`config.mk`:
```
export PLATFORM = ihp-sg13g2
export DESIGN_NAME = msix_intr_arbiter_flat
export DESIGN_NICKNAME = d
export VERILOG_FILES = /design/src/rtl/msix_intr_arbiter_if.sv /design/src/rtl/msix_intr_arbiter.sv /design/src/flat_wrapper.sv
export SDC_FILE = /design/constraint.sdc
export NUM_CORES = 1
export LEC_CHECK = 0
export BUFFER_PORTS_ARGS = -buffer_cell sg13g2_buf_4
export CAP_MARGIN = 15
export CORE_AREA = 24 24 87 90
export DETAILED_ROUTE_END_ITERATION = 7
export DIE_AREA = 0 0 111 114
export GPL_TIMING_DRIVEN = 0
export PLACE_DENSITY = 0.68
export SLEW_MARGIN = 20
export SYNTH_ARGS = -nofsm -noshare
export SYNTH_HDL_FRONTEND = slang
export SYNTH_SLANG_ARGS = --single-unit
```
`constraint.sdc`:
```
create_clock -name i_clk -period 1 [get_ports i_clk]
set_input_delay 0.15 -clock i_clk [delete_from_list [all_inputs] [get_ports i_clk]]
set_output_delay 0.15 -clock i_clk [all_outputs]
set_load 0.03 [all_outputs]
```
`src/rtl/msix_intr_arbiter_if.sv`:
```
// Downstream interrupt handshake between the MSI-X arbiter and the INTx/MSI bridge.
interface msix_intr_arbiter_if #(
  parameter int VECW = 2
) ();
  logic            intx_msi_request;
  logic [VECW-1:0] intx_msi_vector;
  logic            intx_msi_grant;

  modport master (
    output intx_msi_request,
    output intx_msi_vector,
    input  intx_msi_grant
  );

  modport slave (
    input  intx_msi_request,
    input  intx_msi_vector,
    output intx_msi_grant
  );
endinterface

```
`src/rtl/msix_intr_arbiter.sv`:
```
// Collects per-vector interrupt events into pending bits and issues them one at a
// time, round-robin, to the downstream bridge with an enforced low gap between requests.
module msix_intr_arbiter #(
  parameter int NVEC          = 4,
  parameter int VECW          = 2,
  parameter int USE_GRANT     = 0,
  parameter int GRANT_TIMEOUT = 16,
  parameter int GAP_CYC       = 2
) (
  input  logic                       i_clk,
  input  logic                       i_rst_n,
  input  logic [NVEC-1:0]            i_irq_src,
  input  logic [NVEC-1:0]            i_vec_mask,
  msix_intr_arbiter_if.master        bus,
  output logic [NVEC-1:0]            o_pending,
  output logic                       o_timeout_err
);

  localparam bit LP_GRANT = (USE_GRANT != 0);

  typedef enum logic [1:0] {
    ST_IDLE = 2'd0,
    ST_REQ  = 2'd1,
    ST_GAP  = 2'd2
  } state_t;

  state_t          r_state;
  logic [NVEC-1:0] r_pending;
  logic [VECW-1:0] r_rr_ptr;
  logic [VECW-1:0] r_vec;
  logic            r_req;
  logic            r_tmo_err;
  logic [7:0]      r_tmo_cnt;
  logic [3:0]      r_gap_cnt;

  logic [NVEC-1:0] w_elig;
  logic [NVEC-1:0] w_clr;
  logic [VECW:0]   w_idx;
  logic [VECW-1:0] w_sel;
  logic [VECW-1:0] w_ptr_next;
  logic            w_found;
  logic            w_gap_done;
  logic            w_issue;
  logic            w_granted;
  logic            w_tmo_hit;

  assign w_elig     = r_pending & ~i_vec_mask;
  assign w_gap_done = (r_gap_cnt == 4'(GAP_CYC - 1));
  assign w_tmo_hit  = (r_tmo_cnt == 8'(GRANT_TIMEOUT - 1));
  assign w_ptr_next = (w_sel == VECW'(NVEC - 1)) ? {VECW{1'b0}} : (w_sel + VECW'(1));

  // The last GAP cycle doubles as IDLE so back-to-back requests see exactly GAP_CYC low cycles.
  assign w_issue   = w_found && ((r_state == ST_IDLE) || ((r_state == ST_GAP) && w_gap_done));
  assign w_granted = LP_GRANT && (r_state == ST_REQ) && bus.intx_msi_grant;

  // Round-robin search over unmasked pending vectors, starting at the pointer.
  always_comb begin
    w_found = 1'b0;
    w_sel   = {VECW{1'b0}};
    w_idx   = {(VECW+1){1'b0}};
    for (int i = 0; i < NVEC; i++) begin
      w_idx = {1'b0, r_rr_ptr} + (VECW+1)'(i);
      if (w_idx >= (VECW+1)'(NVEC)) begin
        w_idx = w_idx - (VECW+1)'(NVEC);
      end else begin
        w_idx = w_idx;
      end
      if (!w_found && w_elig[w_idx[VECW-1:0]]) begin
        w_found = 1'b1;
        w_sel   = w_idx[VECW-1:0];
      end else begin
        w_found = w_found;
        w_sel   = w_sel;
      end
    end
  end

  // Service clears the pending bit at issue (fire-and-forget) or at grant (handshake).
  always_comb begin
    w_clr = {NVEC{1'b0}};
    if (w_issue && !LP_GRANT) begin
      w_clr[w_sel] = 1'b1;
    end else if (w_granted) begin
      w_clr[r_vec] = 1'b1;
    end else begin
      w_clr = {NVEC{1'b0}};
    end
  end

  // A coinciding new event wins over the service clear.
  always_ff @(posedge i_clk or negedge i_rst_n) begin
    if (!i_rst_n) begin
      r_pending <= {NVEC{1'b0}};
    end else begin
      r_pending <= (r_pending & ~w_clr) | i_irq_src;
    end
  end

  always_ff @(posedge i_clk or negedge i_rst_n) begin
    if (!i_rst_n) begin
      r_state   <= ST_IDLE;
      r_rr_ptr  <= {VECW{1'b0}};
      r_vec     <= {VECW{1'b0}};
      r_req     <= 1'b0;
      r_tmo_err <= 1'b0;
      r_tmo_cnt <= 8'd0;
      r_gap_cnt <= 4'd0;
    end else begin
      case (r_state)
        ST_IDLE: begin
          r_tmo_err <= 1'b0;
          if (w_issue) begin
            r_state   <= ST_REQ;
            r_req     <= 1'b1;
            r_vec     <= w_sel;
            r_rr_ptr  <= w_ptr_next;
            r_tmo_cnt <= 8'd0;
          end else begin
            r_state <= ST_IDLE;
          end
        end
        ST_REQ: begin
          if (!LP_GRANT || bus.intx_msi_grant) begin
            r_state   <= ST_GAP;
            r_req     <= 1'b0;
            r_gap_cnt <= 4'd0;
            r_tmo_err <= 1'b0;
          end else if (w_tmo_hit) begin
            // Pending stays set; the pointer already moved past this vector at issue.
            r_state   <= ST_GAP;
            r_req     <= 1'b0;
            r_gap_cnt <= 4'd0;
            r_tmo_err <= 1'b1;
          end else begin
            r_tmo_cnt <= r_tmo_cnt + 8'd1;
            r_tmo_err <= 1'b0;
          end
        end
        ST_GAP: begin
          r_tmo_err <= 1'b0;
          if (w_gap_done) begin
            if (w_issue) begin
              r_state   <= ST_REQ;
              r_req     <= 1'b1;
              r_vec     <= w_sel;
              r_rr_ptr  <= w_ptr_next;
              r_tmo_cnt <= 8'd0;
            end else begin
              r_state <= ST_IDLE;
            end
          end else begin
            r_gap_cnt <= r_gap_cnt + 4'd1;
          end
        end
        default: begin
          r_state   <= ST_IDLE;
          r_req     <= 1'b0;
          r_tmo_err <= 1'b0;
        end
      endcase
    end
  end

  assign bus.intx_msi_request = r_req;
  assign bus.intx_msi_vector  = r_vec;
  assign o_pending            = r_pending;
  assign o_timeout_err        = r_tmo_err;

endmodule
```
`src/flat_wrapper.sv`:
```
// flat-port wrapper written by rule: the top's interface ports become plain ports
module msix_intr_arbiter_flat 
#(
  parameter int NVEC          = 4,
  parameter int VECW          = 2,
  parameter int USE_GRANT     = 0,
  parameter int GRANT_TIMEOUT = 16,
  parameter int GAP_CYC       = 2
)
  (i_clk, i_rst_n, i_irq_src, i_vec_mask, o_pending, o_timeout_err, bus_intx_msi_request, bus_intx_msi_vector, bus_intx_msi_grant);
  msix_intr_arbiter_if #(.VECW(VECW)) bus_i ();
  input  logic i_clk;
  input  logic i_rst_n;
  input  logic [NVEC-1:0] i_irq_src;
  input  logic [NVEC-1:0] i_vec_mask;
  output logic [NVEC-1:0] o_pending;
  output logic o_timeout_err;
  output wire logic [$bits(bus_i.intx_msi_request)-1:0] bus_intx_msi_request;
  output wire logic [$bits(bus_i.intx_msi_vector)-1:0] bus_intx_msi_vector;
  input wire logic [$bits(bus_i.intx_msi_grant)-1:0] bus_intx_msi_grant;
  assign bus_intx_msi_request = bus_i.intx_msi_request;
  assign bus_intx_msi_vector = bus_i.intx_msi_vector;
  assign bus_i.intx_msi_grant = bus_intx_msi_grant;
  msix_intr_arbiter #(.NVEC(NVEC), .VECW(VECW), .USE_GRANT(USE_GRANT), .GRANT_TIMEOUT(GRANT_TIMEOUT), .GAP_CYC(GAP_CYC)) u_core (.i_clk(i_clk), .i_rst_n(i_rst_n), .i_irq_src(i_irq_src), .i_vec_mask(i_vec_mask), .bus(bus_i), .o_pending(o_pending), .o_timeout_err(o_timeout_err));
endmodule
```
Yosys cells after proc, flatten, opt, wreduce, memory -nomap -nowiden
Index checks and enable logic that the tools add are counted.
W data, S select, Z words.
Operators by class
  add/subtract/negate cells: 9
  order comparisons: 10
  equality and inequality tests: 6
  muxes and demuxes: 38
  bitwise gates (word level): 5
  reductions and logical operators: 15
Operator list (number)
  $mux W2: 14
  $lt A2 B3 Y1 const B: 5
  $mux W1: 12
  $ge A3 B3 Y1 const B: 3
  $and A4 B4 Y4: 2
  $bmux W1 S2: 4
  $mux W4: 2
  $not A4 Y4: 2
  $pmux W2 S2: 2
  $pmux W4 S2: 1
  $sub A2 B1 Y2 const B: 4
  $add A2 B2 Y3 const B: 2
  $logic_and A1 B1 Y1: 6
  $pmux W2 S3: 1
  $add A4 B1 Y4 const B: 1
  $eq A2 B2 Y1 const B: 2
  $eq A4 B1 Y1 const B: 1
  $or A4 B4 Y4: 1
  $reduce_and A2 Y1: 2
  $reduce_bool A2 Y1: 2
  $add A2 B1 Y3 const B: 1
  $ge A2 B3 Y1 const B: 1
  $logic_not A1 Y1: 3
  $add A2 B1 Y2 const B: 1
  other kinds (8): 8
Word-level totals
  flip-flop bits (word level): 15
  output and inout bits: 8

Depth between registers and ports, before layout
Gate-level depths: netlist of run 1.
  depth after elaboration: 22
  depth in mapped cells: 6

Worst setup path before layout of run 1
No wires, ideal clock.
  path kind: reg-to-reg
  start point: register u_core.r_pending[0], in the netlist u_core.o_pending[0]
  end point: register u_core.r_pending[2], in the netlist u_core.o_pending[2]
  arrival time: 0.919 ns
  required time: 0.881 ns
  path slack: -0.038 ns
  stages on the path, launching flop included: 7
  period minus slack after synthesis: 1.038 ns
  cells stage by stage: dfrbpq_1 nand2b_1 nand4_1 nand3_1 inv_4 nand3_1 a21o_1
Between the ends
  longest elaborated chain between the ends: 21
  elaborated cells on any way between the ends: 33
RTL lines
  start: declaration: line msix_intr_arbiter.sv:28  | logic [NVEC-1:0] r_pending;
  start signal: assignment: line msix_intr_arbiter.sv:93  | r_pending <= {NVEC{1'b0}};
  start signal: assignment: line msix_intr_arbiter.sv:95  | r_pending <= (r_pending & ~w_clr) | i_irq_src;
  $and A4 B4 Y4 *: line msix_intr_arbiter.sv:47  | assign w_elig = r_pending & ~i_vec_mask;
  $bmux W1 S2: line msix_intr_arbiter.sv:68  | if (!w_found && w_elig[w_idx[VECW-1:0]]) begin
  $mux W1 (implied by the code): line msix_intr_arbiter.sv:68
  $mux W1: line msix_intr_arbiter.sv:68
  $logic_not A1 Y1: line msix_intr_arbiter.sv:68
  $logic_and A1 B1 Y1: line msix_intr_arbiter.sv:68
  $mux W1: line msix_intr_arbiter.sv:68
  $logic_not A1 Y1: line msix_intr_arbiter.sv:68
  [5 not listed]
  $lt A2 B3 Y1 (implied by the code) / $ge A2 B1 Y1 (equally long branches): line msix_intr_arbiter.sv:82  | w_clr[w_sel] = 1'b1;
  $logic_and A1 B1 Y1 (implied by the code): line msix_intr_arbiter.sv:82
  $mux W1 (implied by the code): line msix_intr_arbiter.sv:82
  $demux W1 S2: line msix_intr_arbiter.sv:82
  $mux W4 *: line msix_intr_arbiter.sv:81  | if (w_issue && !LP_GRANT) begin
  $not A4 Y4 *: line msix_intr_arbiter.sv:95
  $and A4 B4 Y4 *: line msix_intr_arbiter.sv:95
  $or A4 B4 Y4 *: line msix_intr_arbiter.sv:95
Every way passes the cells marked *; elsewhere a longest branch is shown, timed or not. The select of a mux whose other input is x is not followed.
A chain may end at the register's enable or synchronous reset.

Worst setup path in the final report of run 1
  start point: register u_core.r_gap_cnt[0]
  end point: register u_core.r_pending[1], in the netlist u_core.o_pending[1]
Between the ends
  longest elaborated chain between the ends: 8
RTL lines
  start: declaration: line msix_intr_arbiter.sv:34  | logic [3:0] r_gap_cnt;
  start signal: assignment: line msix_intr_arbiter.sv:152  | r_gap_cnt <= r_gap_cnt + 4'd1;
  $eq A4 B1 Y1: line msix_intr_arbiter.sv:48  | assign w_gap_done = (r_gap_cnt == 4'(GAP_CYC - 1));
  $logic_and A1 B1 Y1: line msix_intr_arbiter.sv:53  | assign w_issue = w_found && ((r_state == ST_IDLE) || ((r_state == ST_GAP) && w_gap_done));
  $logic_or A1 B1 Y1: line msix_intr_arbiter.sv:53
  $logic_and A1 B1 Y1: line msix_intr_arbiter.sv:53
  $mux W4: line msix_intr_arbiter.sv:81
  $not A4 Y4: line msix_intr_arbiter.sv:95
  $and A4 B4 Y4: line msix_intr_arbiter.sv:95
  $or A4 B4 Y4: line msix_intr_arbiter.sv:95
No other way between the ends.

==> key figures, run 1 <==
Outcome
  – Outcome: complete, no violations

Global routing
  – Initial antenna violation count: 0
  – First-pass GRT wire length: about 4.3 mm
  – Vias in the first global route: 704
  – Gr ovfl total: 0
  – Largest net degree at the start of global routing: 9
  – GR Util All Layers: ~3.3%

Clocking
  – Clock buffer depth: 2
  – CTS tree: done
  – Clock latency on the worst-skew pair: around 180 ps
  – Clock-pin slew on the worst setup and hold paths: about 50 ps
  – CTS root buf: buf_2
  – CTS Buf Count: 5
  – Hold-fix buffers at CTS: 0
  – Clock sinks: 15
  – Htree depth: 2

STA
  – Slew headroom: 90.4%
  – Hold Fails Final Rpt: 0
  – RSZ-0062 raised after global routing: true
  – Max-fanout violation count: 0
  – Worst slew pin tran: 241 ps
  – Setup-failing EPs final: 0
  – Fin crit period: 963 ps
  – Setup ws final: approximately 37 ps
  – Tcrit/Tclk final: between 90% and 100%
  – Clk_skew: 5.23 ps
  – Fmax: approximately 1000 MHz
  – Final Max Tran Viols: 0

Finish
  – Share of layout cells above drive strength 1: 34.7%
  – Area Growth Syn to Fin: 27.7%
  – Layout Nets: approximately 130
  – Final instance area: about 1800 um^2
  – Diode count: 0

Drt
  – Max Used Layer: Metal5
  – WL Metal4: 76 um
  – Post-route ant nets: 0
  – Metal3 WL: 1.24 mm
  – Initial DRC count: 55
  – Metal2 wire length: about 1.4 mm
  – Vias: 689
  – Avg WL per Cell: around 23 um
  – DRT Pass-1 Iters: 4
  – DRC: 0
  – Vias/cell: 5.84
  – Total wire length: 2.75 mm

Hold path
  – Hold Path Class: primary input to flop

Placement
  – Port-buffer cells: 16
  – Dpl ws: -112 ps
  – Dpl cell area: around 1700 um^2
  – Placer Congestion: 0.500
  – HPWL after DPL: between 2 and 2.5 mm

Die
  – Row count: 16
  – IO Count: 19
  – Initial core utilization: ~38%
  – Die H: 114 um
  – Die area: 12700 um^2
  – Tap cell instance count: 0
  – CORE AREA: around 3800 um^2
  – Die width: approximately 110 um

Yosys
  – Count of state elements after synthesis: 15
  – Post-Syn Instances: 84
  – Most common cell in the netlist: dfrbpq_1
  – Dominant cells by area after synthesis: dfrbpq_1 51%, a21o_1 6.2%, o21ai_1 5.1%, nand3_1 4.4%, nor2b_1 3.8%
  – Register area share after synthesis: roughly 50%
  – Synth Cell Area: roughly 1400 um^2
  – Post-synthesis cell type count: 26
  – Avg Cell Area, Syn: 17.0 um^2
  – Synth cell count leaders: 15 x dfrbpq_1, 8 x o21ai_1, 7 x a21o_1, 7 x nand3_1
  – Yosys top cell by area: dfrbpq_1
  – Ys Warns: 1
  – Prevailing post-synth register cell: dfrbpq_1
  – Post-Syn Nets: 95
  – Top cell type's share of synthesized area: between 50% and 60%

Power
  – Power Dens Cells: between 1000 and 1500 nW/um^2
  – Peak VDD IR: 8.00 mV
  – Pleak: around 140 nW

Critical path
  – Arrival @ worst endpoint: 1040 ps
  – Crit path capture type: flop
  – Critical Path Fanout Max: 7
  – Critical Path RT: 1070 ps
  – Startpoint type of the worst setup path: flop
  – Kind of critical path: flop to flop

Flow run
  – Max_cap viols: 0
[registers in the layout, indices dropped and copies added (netlist names)]
name,flops
u_core.r_state,2
u_core.bus.intx_msi_vector,2
u_core.r_rr_ptr,2
u_core.o_pending,4
u_core.bus.intx_msi_request,1
u_core.r_gap_cnt,4
[critical path, cell delays in order, from the launching register on]
cell and delay [ps]:
dfrbpq_2 190, nor2b_2 100, a21o_2 110, nand3_1 90
buf_2 110, inv_4 40, nand3b_1 90, a21o_1 120
[report_power, final]
part	internal (W)	switching [W]	total, W
Clock	0.000113	0.000136	0.000249
Combinational	0.000487	0.000477	0.000964
Sequential	0.00115	0.000151	0.00130
[layout by cell type, fill, tap and decap left out, drive strengths merged]
cell | netlist | final
a21oi | 4 | 4
nor2 | 4 | 4
or2 | 1 | 1
and3 | 1 | 1
dfrbpq | 15 | 15
buf | 1 | 34
nand3b | 4 | 4
xor2 | 1 | 1
a21o | 8 | 8
nand4 | 1 | 1
nand2 | 6 | 6
a22oi | 2 | 2
mux2 | 1 | 1
nand3 | 7 | 7
inv | 4 | 5
o21ai | 8 | 8
nand2b | 4 | 4
tielo | 1 | 1
nor2b | 7 | 7
nor3 | 2 | 2
xnor2 | 2 | 2
[routing by layer]
metal	vias up	GRT usage, %
Metal1	370	-
Metal2	300	7.98
Metal3	17	5.46
Metal4	2	0
Metal5	-	0
[final timing paths]
kind	slack (ps)	start	cells past startpoint	to
max reg2reg	40	u_core.r_gap_cnt[0]	7	u_core.o_pending[1]
max in group asynchronous	290	i_rst_n	3	u_core.bus.intx_msi_vector[0]
min reg2reg	310	u_core.bus.intx_msi_vector[0]	1	u_core.bus.intx_msi_vector[0]
min in group asynchronous	400	i_rst_n	2	u_core.o_pending[1]
max	40	u_core.r_gap_cnt[0]	7	u_core.o_pending[1]
min	120	i_irq_src[3]	2	u_core.o_pending[3]
[cell type report]
class	instances	area [um^2]
multi-input cells	63	650
flip-flops and latches	15	749
fillers	228	1980
plain buffers	1	7.26
clock inverters	1	5.44
clock buffers	6	52.6
inverters	4	34.5
repair buffers	27	318
tie cells	1	7.26
[per-stage QoR]
step	hold WS, ps	utilization, %	cells	power [W]	setup TNS (ps)
after floorplan	247	-	84	0.00188	0
after global placement	307	43.9	100	0.00215	-440
after detailed placement	307	44.3	102	0.00218	-477
after CTS	114	46.7	113	0.00247	0
after global routing	96.2	47.9	118	0.00269	-207
final	123	47.9	118	0.00251	0
[cells by family after synthesis]
logic type | after synthesis | share of synthesized area [%]
AND/OR/NAND/NOR | 37 | 24.5
AO/OA/AOI/OAI | 22 | 16.4
flip-flops | 15 | 51.5
buffers and inverters | 5 | 2.80
XOR/XNOR | 3 | 3.05
multiplexers | 1 | 1.27
other | 1 | 0.508
[repair_timing]
item,4_1_cts,5_1_grt
resized for setup,1,4
hold endpoints to repair,0,0
setup buffers,4,5
setup endpoints to repair,6,7
pin swaps,1,6
Note: power is estimated with default switching activity, not from simulation.
==> run 2, diff against run 1 <==
Settings changed: CORE_AREA 24 24 87 90 to 24 24 89 92, DIE_AREA 0 0 111 114 to 0 0 113 116, MAX_ROUTING_LAYER set to Metal4, PLACE_DENSITY 0.68 to 0.65.
==> run 2 against run 1 <==
Clock-buffer cell count stayed put. Worst hold slack about the same. Fmax is 1.3% lower. Critical endpoint unchanged. Largest power group unchanged.
==> key figures, run 2 (same netlist as run 1, synthesis figures left out) <==
STA
  – Hold Fails Final Rpt: 0
  – RSZ-0062 raised after global routing: true
  – Slew headroom: 90.2%
  – Final Max Tran Viols: 0
  – Tcrit/Tclk final: 97.6%
  – Worst slew pin tran: 246 ps
  – Setup-failing EPs final: 0
  – Max-fanout violation count: 0
  – Fin crit period: 976 ps
  – Fmax: 1020 MHz
  – Hold_ws: approximately 120 ps
  – Setup TNS Final: 0 ps
  – Clk_skew: 4.05 ps

Critical path
  – Critical path's top delay family: simple AND/OR/NAND/NOR gates
  – Max incr delay on CP: 200 ps
  – Arrival @ worst endpoint: 1050 ps
  – Critical-path cell list: nor2b_2 -> a21o_2 -> nand3_1 -> inv_4 -> nand3b_1 -> a21o_1
  – CP Buf/Inv Count: 1
  – Critical Path Fanout Max: 7
  – Startpoint type of the worst setup path: flop
  – Critical Path RT: 1070 ps
  – Crit path capture type: flop
  – Slowest-stage cell, CP: dfrbpq_2
  – Kind of critical path: flop to flop

Die
  – IO Count: 19
  – Die area: 13100 um^2
  – Initial core utilization: 34.3%
  – Tap cell instance count: 0
  – Die H: ~120 um
  – Die width: 113 um
  – Row count: 17
  – CORE AREA: 4160 um^2

Finish
  – Area Growth Syn to Fin: 25.9%
  – Final instance area: approximately 1800 um^2
  – Diode count: 0
  – Layout Nets: about 130
  – Share of layout cells above drive strength 1: 36.0%
  – Most common cell after layout, fill and taps aside: buf_4
  – Fill count: 260
  – Commonest non-fill, non-tap cells in the layout: 16 x buf_4, 8 x o21ai_1, 8 x buf_2, 8 x dfrbpq_1
  – Fin util: 43.2%

Placement
  – Port-buffer cells: 16
  – HPWL after DPL: 2.06 mm
  – Placer Congestion: 0.596
  – Dpl cell area: 1680 um^2

Hold path
  – Hold Path Class: primary input to flop

Drt
  – Vias/cell: about 6
  – DRC: 0
  – Avg WL per Cell: 24.2 um
  – Total wire length: 2.76 mm
  – Initial DRC count: 73
  – DRT Pass-1 Iters: 4
  – Vias: between 600 and 700
  – Post-route ant nets: 0

Clocking
  – Clock sinks: 15
  – Clock-pin slew on the worst setup and hold paths: 50 ps
  – Htree depth: 2
  – CTS root buf: buf_2
  – Clock buffer depth: 2
  – CTS Buf Count: 5
  – Clock latency on the worst-skew pair: roughly 180 ps
  – CTS tree: done
  – Hold-fix buffers at CTS: 0

Outcome
  – Outcome: complete, no violations

Global routing
  – First-pass GRT wire length: 4.46 mm
  – GR Util All Layers: 4.48%
  – Vias in the first global route: 696
  – Gr ovfl total: 0
  – Largest net degree at the start of global routing: 9
  – Initial antenna violation count: 0

Power
  – Pleak: 157 nW
  – Peak VDD IR: 7.88 mV
  – Power Dens Cells: about 1400 nW/um^2

Flow run
  – Max_cap viols: 0
run 2: where the power goes:
group / internal [W] / switching, W
Combinational: 0.000472 / 0.000463
Sequential: 0.00114 / 0.000164
Clock: 0.000113 / 0.000145
run 2: final timing paths:
path | start | endpoint | slack (ps) | depth (start not counted)
setup / recovery | u_core.r_gap_cnt[0] | u_core.o_pending[1] | 20 | 6
hold / removal | i_irq_src[0] | u_core.o_pending[0] | 120 | 2
setup reg to reg | u_core.r_gap_cnt[0] | u_core.o_pending[1] | 20 | 6
hold reg to reg | u_core.bus.intx_msi_vector[0] | u_core.bus.intx_msi_vector[0] | 320 | 1
max in group asynchronous | i_rst_n | u_core.bus.intx_msi_request | 560 | 2
min in group asynchronous | i_rst_n | u_core.r_gap_cnt[2] | 390 | 2
run 2: metal layers:
metal | wire length, um | global-route usage [%]
Metal2 | 1410 | 7.45
Metal3 | 1350 | 5.68
Metal4 | 2 | 0
Metal5 | 0 | -
run 2: timing repair:
item,4_1_cts,5_1_grt
endpoints found under the setup margin,7,8
gates resized for setup,1,5
setup buffers,4,2
pin swaps,0,5
endpoints found under the hold margin,0,0
run 2: area by class of cell:
| class | instances | area (um^2) | area share (%) |
|---|---|---|---|
| sequential | 15 | 748 | 41.6 |
| timing repair buffer | 23 | 288 | 16.0 |
| buffer | 1 | 7.26 | 0.404 |
| clock buffer | 6 | 52.6 | 2.93 |
| clock inverter | 1 | 5.44 | 0.303 |
| inverter | 4 | 34.5 | 1.92 |
| multi-input combinational | 63 | 655 | 36.4 |
| tie | 1 | 7.26 | 0.404 |
run 2: through the flow:
stage | power, W | std cells | worst slack [ps]
2_1_floorplan | 0.00188 | 84 | 1.13
6_report | 0.00250 | 114 | 23.7
4_1_cts | 0.00248 | 113 | 1.25
5_1_grt | 0.00268 | 114 | -79.3
3_3_place_gp | 0.00215 | 100 | -109
3_5_place_dp | 0.00217 | 102 | -107
